File: src/rtl/button_conditioner.sv
// Six-channel push-button front end: two-flop synchroniser, debounce, press pulse
// and per-channel auto-repeat, with all output pulses registered.
module button_conditioner #(
  parameter int unsigned DEBOUNCE_CYCLES = 50000,
  parameter int unsigned CNT_W           = 16,
  parameter int unsigned REPEAT_DELAY    = 4000000,
  parameter int unsigned REPEAT_PERIOD   = 1000000,
  parameter int unsigned TMR_W           = 23,
  parameter logic [5:0]  REPEAT_MASK     = 6'b001111
) (
  input  logic       clk,
  input  logic       reset_n,
  input  logic [5:0] btn_raw,
  output logic       move_left,
  output logic       move_right,
  output logic       aim_left,
  output logic       aim_right,
  output logic       shoot,
  output logic       start_new_game,
  output logic [5:0] btn_level
);

  typedef enum logic [1:0] {IDLE, DELAY, REPEAT} rep_state_t;

  logic [5:0]       sync1, sync2, stable, stable_d;
  logic [5:0]       press, rep_pulse, pulse_q;
  logic [CNT_W-1:0] cnt [6];

  always_ff @(posedge clk or negedge reset_n) begin
    if (!reset_n) begin
      sync1    <= '0;
      sync2    <= '0;
      stable   <= '0;
      stable_d <= '0;
      pulse_q  <= '0;
      for (int unsigned i = 0; i < 6; i++) cnt[i] <= '0;
    end else begin
      sync1    <= btn_raw;
      sync2    <= sync1;
      stable_d <= stable;
      pulse_q  <= press | rep_pulse;
      // A disagreement must persist DEBOUNCE_CYCLES consecutive cycles to be accepted.
      for (int unsigned i = 0; i < 6; i++) begin
        if (sync2[i] == stable[i]) begin
          cnt[i] <= '0;
        end else if (cnt[i] == CNT_W'(DEBOUNCE_CYCLES - 1)) begin
          stable[i] <= sync2[i];
          cnt[i]    <= '0;
        end else begin
          cnt[i] <= cnt[i] + CNT_W'(1);
        end
      end
    end
  end

  assign press = stable & ~stable_d;

  for (genvar g = 0; g < 6; g++) begin : g_rep
    rep_state_t       state, state_next;
    logic [TMR_W-1:0] tmr, tmr_next;
    logic             fire;

    always_ff @(posedge clk or negedge reset_n) begin
      if (!reset_n) begin
        state <= IDLE;
        tmr   <= '0;
      end else begin
        state <= state_next;
        tmr   <= tmr_next;
      end
    end

    always_comb begin
      state_next = state;
      tmr_next   = tmr + TMR_W'(1);
      case (state)
        IDLE: begin
          tmr_next = '0;
          if (REPEAT_MASK[g] && press[g]) state_next = DELAY;
        end
        DELAY: begin
          if (!stable[g]) begin
            state_next = IDLE;
            tmr_next   = '0;
          end else if (tmr == TMR_W'(REPEAT_DELAY - 1)) begin
            state_next = REPEAT;
            tmr_next   = '0;
          end
        end
        REPEAT: begin
          if (!stable[g]) begin
            state_next = IDLE;
            tmr_next   = '0;
          end else if (tmr == TMR_W'(REPEAT_PERIOD - 1)) begin
            tmr_next = '0;
          end
        end
        default: begin
          state_next = IDLE;
          tmr_next   = '0;
        end
      endcase
    end

    // Release wins: a repeat fires only while the debounced level is still high.
    always_comb begin
      fire = 1'b0;
      case (state)
        DELAY:   fire = stable[g] && (tmr == TMR_W'(REPEAT_DELAY - 1));
        REPEAT:  fire = stable[g] && (tmr == TMR_W'(REPEAT_PERIOD - 1));
        default: fire = 1'b0;
      endcase
    end

    assign rep_pulse[g] = fire;
  end

  assign move_left      = pulse_q[0];
  assign move_right     = pulse_q[1];
  assign aim_left       = pulse_q[2];
  assign aim_right      = pulse_q[3];
  assign shoot          = pulse_q[4];
  assign start_new_game = pulse_q[5];
  assign btn_level      = stable;

endmodule

File: config.mk
export PLATFORM = asap7
export DESIGN_NAME = button_conditioner
export DESIGN_NICKNAME = d
export VERILOG_FILES = /design/src/rtl/button_conditioner.sv
export SDC_FILE = /design/constraint.sdc
export NUM_CORES = 1
export LEC_CHECK = 0
export BUFFER_PORTS_ARGS = -buffer_cell BUFx2_ASAP7_75t_R
export CELL_PAD_IN_SITES_DETAIL_PLACEMENT = 1
export CELL_PAD_IN_SITES_GLOBAL_PLACEMENT = 1
export CORE_MARGIN = 0.5
export CORE_UTILIZATION = 57
export CORNER = BC
export DETAILED_ROUTE_END_ITERATION = 8
export PLACE_DENSITY = 0.95
export REMOVE_ABC_BUFFERS = 1
export SETUP_SLACK_MARGIN = 40.0
export SLEW_MARGIN = 20
export SYNTH_ARGS = -nofsm -noshare
export SYNTH_HDL_FRONTEND = slang
export SYNTH_SLANG_ARGS = --single-unit
File: constraint.sdc
# times in ps, capacitances in fF
create_clock -name clk -period 540 [get_ports clk]
set_input_delay 108 -clock clk [delete_from_list [all_inputs] [get_ports clk]]
set_output_delay 108 -clock clk [all_outputs]
set_load 5 [all_outputs]
; Yosys cells after proc, flatten, opt, wreduce, memory -nomap -nowiden
; Cells that the tools add are included.
[totals]
ram_bits = 0
mem_bits_ro = 0
mem_count = 0
input_bits = 8
latchBits = 0
wordCells = 209
regBits = 276
out_inout_bits = 12
[classes]
multipliers = 0
n_bitwise = 11
n_reduce_logical = 30
div_mod_pow = 0
shift = 0
magnitude_cmp = 0
mux = 76
eq_ne = 52
n_addsub = 12
[ops]
columns = op, count
row1 = 23-bit two-way mux, 24
row2 = 23-bit case mux with 2 select lines, 6
row3 = 16-bit two-way mux, 12
row4 = 23-bit by 1-bit adder with 23-bit output (second input constant), 6
row5 = 23-bit by 20-bit == test with 1-bit output (second input constant), 6
row6 = 23-bit by 22-bit == test with 1-bit output (second input constant), 6
row7 = 16-bit by 1-bit adder with 16-bit output (second input constant), 6
row8 = 16-bit == test (second input constant), 6
row9 = 2-bit two-way mux, 22
row10 = 2-bit case mux with 3 select lines, 6
row11 = 2-bit != test (second input constant), 10
row12 = 3-bit != test (second input constant), 6
row13 = 3-bit AND reduction, 6
row14 = 2-bit by 1-bit == test with 1-bit output (second input constant), 6
row15 = 2-bit == test (second input constant), 6
row16 = 1-bit logical AND, 12
row17 = 2-bit logical NOT, 6
row18 = 1-bit case mux with 2 select lines, 6
row19 = 2-bit AND reduction, 6
row20 = 1-bit inverter, 8
row21 = 6-bit AND, 1
row22 = 1-bit == test, 6
row23 = 6-bit inverter, 1
row24 = 6-bit bitwise OR, 1

; Depth between registers and ports, before layout
[logic_depth]
word_depth = 4
mapped_depth = 8
ltp_nobuf = 5

; Worst setup path before layout
; Ideal clock, no wire load.
[synth_timing]
path_type = reg-to-reg
from = register g_rep[2].tmr[0]
to = register g_rep[2].tmr[18]
arrival_ps = 231.6
synth_period_minus_slack_ps = 246.3
stages_incl_launch_ff = 8
n_path_buf = 2
path_slack_ps = 293.7
setup_ps = 14.7
required_time_ps = 525.3
cell_sequence = DFFASRHQNx1 -> OR5x1 -> BUFx3 -> OR5x2 -> OR4x1 -> BUFx6f -> XOR2x2 -> OA21x2
[synth_via]
elab_chain_cells = 4
elab_cells_between_ends = 8
cone_classes = add/sub: 1 / eq/ne: 2 / mux: 5
[synth_rtl]
columns = item, line_no
row1 = start: declaration, 60  ; logic [TMR_W-1:0] tmr, tmr_next;
row2 = start signal: assignment, 69  ; tmr <= tmr_next;
row3 = 23-bit by 1-bit adder with 23-bit output (tied with other cells), 75  ; tmr_next = tmr + TMR_W'(1);
row4 = 23-bit two-way mux (on tied branches), "94, 85"
row5 = 23-bit two-way mux (on tied branches), "91, 82"
row6 = 23-bit case mux with 2 select lines *, 76  ; case (state)
row7 = net g_rep[2].tmr_next[18], 60
; The timed path passes the listed nets; every way through them passes the cells marked *.
; A chain may end at the register's enable or synchronous reset.

; Final worst setup path
[layout_timing]
from = register stable[1] (netlist: btn_level[1])
to = output port btn_level[1]
[layout_lines]
columns = item, line_no
row1 = start: declaration, 25  ; logic [5:0] sync1, sync2, stable, stable_d;
row2 = start signal: indexed assignment, 47  ; stable[i] <= sync2[i];
row3 = end: declaration, 20  ; output logic [5:0] btn_level
; No word-level cell between the ends.

==> impl_metrics.tcl <==
set metrics [dict create \
    area_growth_pct 12.2 \
    fin_area_um2 180 \
    p_per_area_mw_per_mm2 5400 \
    cp_max_fo 26 \
    finalSetupViolCount 0 \
    gp_congestion 0.522 \
    placed_area_um2 173 \
    critPathArrivalTime_ps 239 \
    clkTransAtPathRegs_ps 12 \
    cts_sinks 226 \
    power.share.clock 0.570 \
    holdWs_ps 31.4 \
    mostFrequentLayoutCells "DFFASRHQNx1, TIEHIx1, AND3x1" \
    clk_latency_ps 73 \
    critical_path_class "reg -> out" \
    grt_max_degree 100 \
    drt-initial-drc-count 310 \
    drtAntennaViolNets 0 \
    hold_violations 0 \
    r2r_end "g_rep[2].tmr[18]$_DFF_PN0_" \
    min-delay-start "sync1[1]$_DFF_PN0_" \
    synthArstFlopShare 1.00 \
    cp_data_required_time_ps 432 \
    r2r_cells 5 \
    period_needed_ps 347 \
    clock_path_buffers 3 \
    cts.root.buffer_cell "BUFx4" \
    p_leak_nw 79.0 \
    tritoncts "built" \
    p_switching_w 0.000265 \
    dpl.hpwl_um 1820 \
    end_kind "primary output" \
    drc 0 \
    drive_above_1_share 0.209 \
    reg2reg_slack_ps 268 \
    seq_power_share 0.380 \
    ir_worst_vdd_mv 3.88 \
    synth_warnings 1 \
    internal-power_w 0.000705 \
    die_y_um 17.8 \
    synthCells 1002 \
    yosysSeqAreaShare 0.535 \
    initial_core_util 0.583 \
    first_pass_iters 4 \
    maxCapViolCount 0 \
    worst_hold_path.num_cells 1 \
    num_rows 61 \
    outcome "finished clean" \
    global_route.usage.total 0.108 \
    dieArea_um2 316 \
    rr_startpoint "g_rep[2].tmr[0]$_DFF_PN0_" \
    core_area_um2 275 \
    synth-main-ff-cell "DFFASRHQNx1" \
    cp-start-kind "flip-flop" \
    grt_pass1_wl_um 4720 \
    wl_per_cell_um 2.04 \
    synth-seq-cells 226 \
    wirelength_um 2820 \
    syn_area_um2 160 \
    switching_share 0.274 \
    fillers 1921 \
    synth_cell_types 33 \
    holdPathEnd "sync2[1]$_DFF_PN0_" \
    tns_ps 0 \
    syn_avg_cell_area_um2 0.160 \
    power_frac_comb 0.050 \
    cts-resized-gates 0 \
    hold_path_class "reg -> reg" \
    numPortBuffers 19 \
    cts_max_level 1 \
    slew_viol_final 0 \
    io_pins 20 \
    die_w_um 17.8 \
    timing.final.crit_share 0.643 \
    antennaDiodeCount 0 \
    ctsHoldBuffers 0 \
    fmaxAchievable_mhz 2880 \
    slew_headroom 0.217 \
    dr_total_vias 10200 \
    fin_nets 1248 \
    via_per_inst 7.40 \
    post-route-util 0.654 \
    grt_setup_unrepaired "false" \
    worst_pin_slew_ps 250 \
    grt_overflow 0 \
    fin_skew_ps 5.37 \
    cts_setup_buffers 0 \
    critPathLaunch "btn_level[1]$_DFFE_PN0P_" \
    cts_buffers 26 \
    grt_pass1_vias 9787 \
]
cell families (layout without fill, tap and decap cells):
group,count (synthesis),count (layout),synth area share
flip-flops,226,226,0.535
buffers and inverters,102,134,0.0354
AO/OA/AOI/OAI,103,103,0.0760
AND/OR/NAND/NOR,513,513,0.297
XOR/XNOR,57,57,0.0571
other,1,226,0.000273
sequential cells by signal, summed over array words and instances (netlist names):
signal	count
cnt	96
g_rep.tmr	92
g_rep.state	8
btn_level	6
pulse_q	6
stable_d	6
sync1	6
sync2	6
routing by layer:
metal  wire length (um)  up-vias  track usage
M1                    -     3758            -
M2                 1040     5955        0.259
M3                 1550      463        0.238
M4                  179       48       0.0165
M5                   49        0       0.0160
M6                    0        0            0
M7                    0        -            0
area by class of cell:
class                      count  area (um2)  share of cell area
clock inverter                 2       0.146            0.000811
clock buffer                  45        7.06              0.0392
inverter                      65        2.84              0.0158
timing repair buffer          22        1.79             0.00997
tie                          226        9.89              0.0550
multi-input combinational    673        68.8               0.383
sequential                   226        85.7               0.476
tap                          122        3.56              0.0198
worst max-delay path by stage:
stage                                 endpoint  slack (ps)  depth (start not counted)
CTS                               btn_level[1]         192                          2
finish                            btn_level[1]         193                          2
detailed placement                btn_level[1]         269                          2
global route                      btn_level[1]         181                          2
global placement                  btn_level[1]         272                          2
floorplan           g_rep[2].tmr[18]$_DFF_PN0_         287                          5
cells in the mapped netlist, drive strengths merged, types with 34 or more instances:
master / n / area [um2]
AND2: 53 / 4.64
AND3: 117 / 10.2
AND4: 40 / 4.08
BUF: 37 / 2.83
DFFASRHQN: 226 / 85.7
INV: 65 / 2.84
NAND2: 94 / 8.22
OAI21: 51 / 5.95
OR2: 34 / 2.97
OR3: 70 / 6.21
OR4: 59 / 6.05
XOR2: 50 / 8.02
power by group through the flow:
stage | clock network [W] | registers, W | logic (W)
floorplan | 0 | 0.000376 | 0.0000306
global placement | 0 | 0.000377 | 0.0000463
detailed placement | 0 | 0.000377 | 0.0000468
CTS | 0.000557 | 0.000369 | 0.0000470
global route | 0.000578 | 0.000369 | 0.0000516
finish | 0.000553 | 0.000369 | 0.0000482
worst max-delay path: stages (launching register included):
cell	delay, ps
DFFASRHQNx1	58
INVx1	69
BUFx2	36
stage by stage:
stage | instances | setup WS, ps | total power (W)
after detailed placement | 1334 | 269 | 0.000424
final | 1381 | 193 | 0.000970
after floorplan | 1190 | 287 | 0.000407
after global routing | 1381 | 181 | 0.000998
after global placement | 1334 | 272 | 0.000423
after CTS | 1381 | 192 | 0.000973
Note: power is estimated with default switching activity, not from simulation.
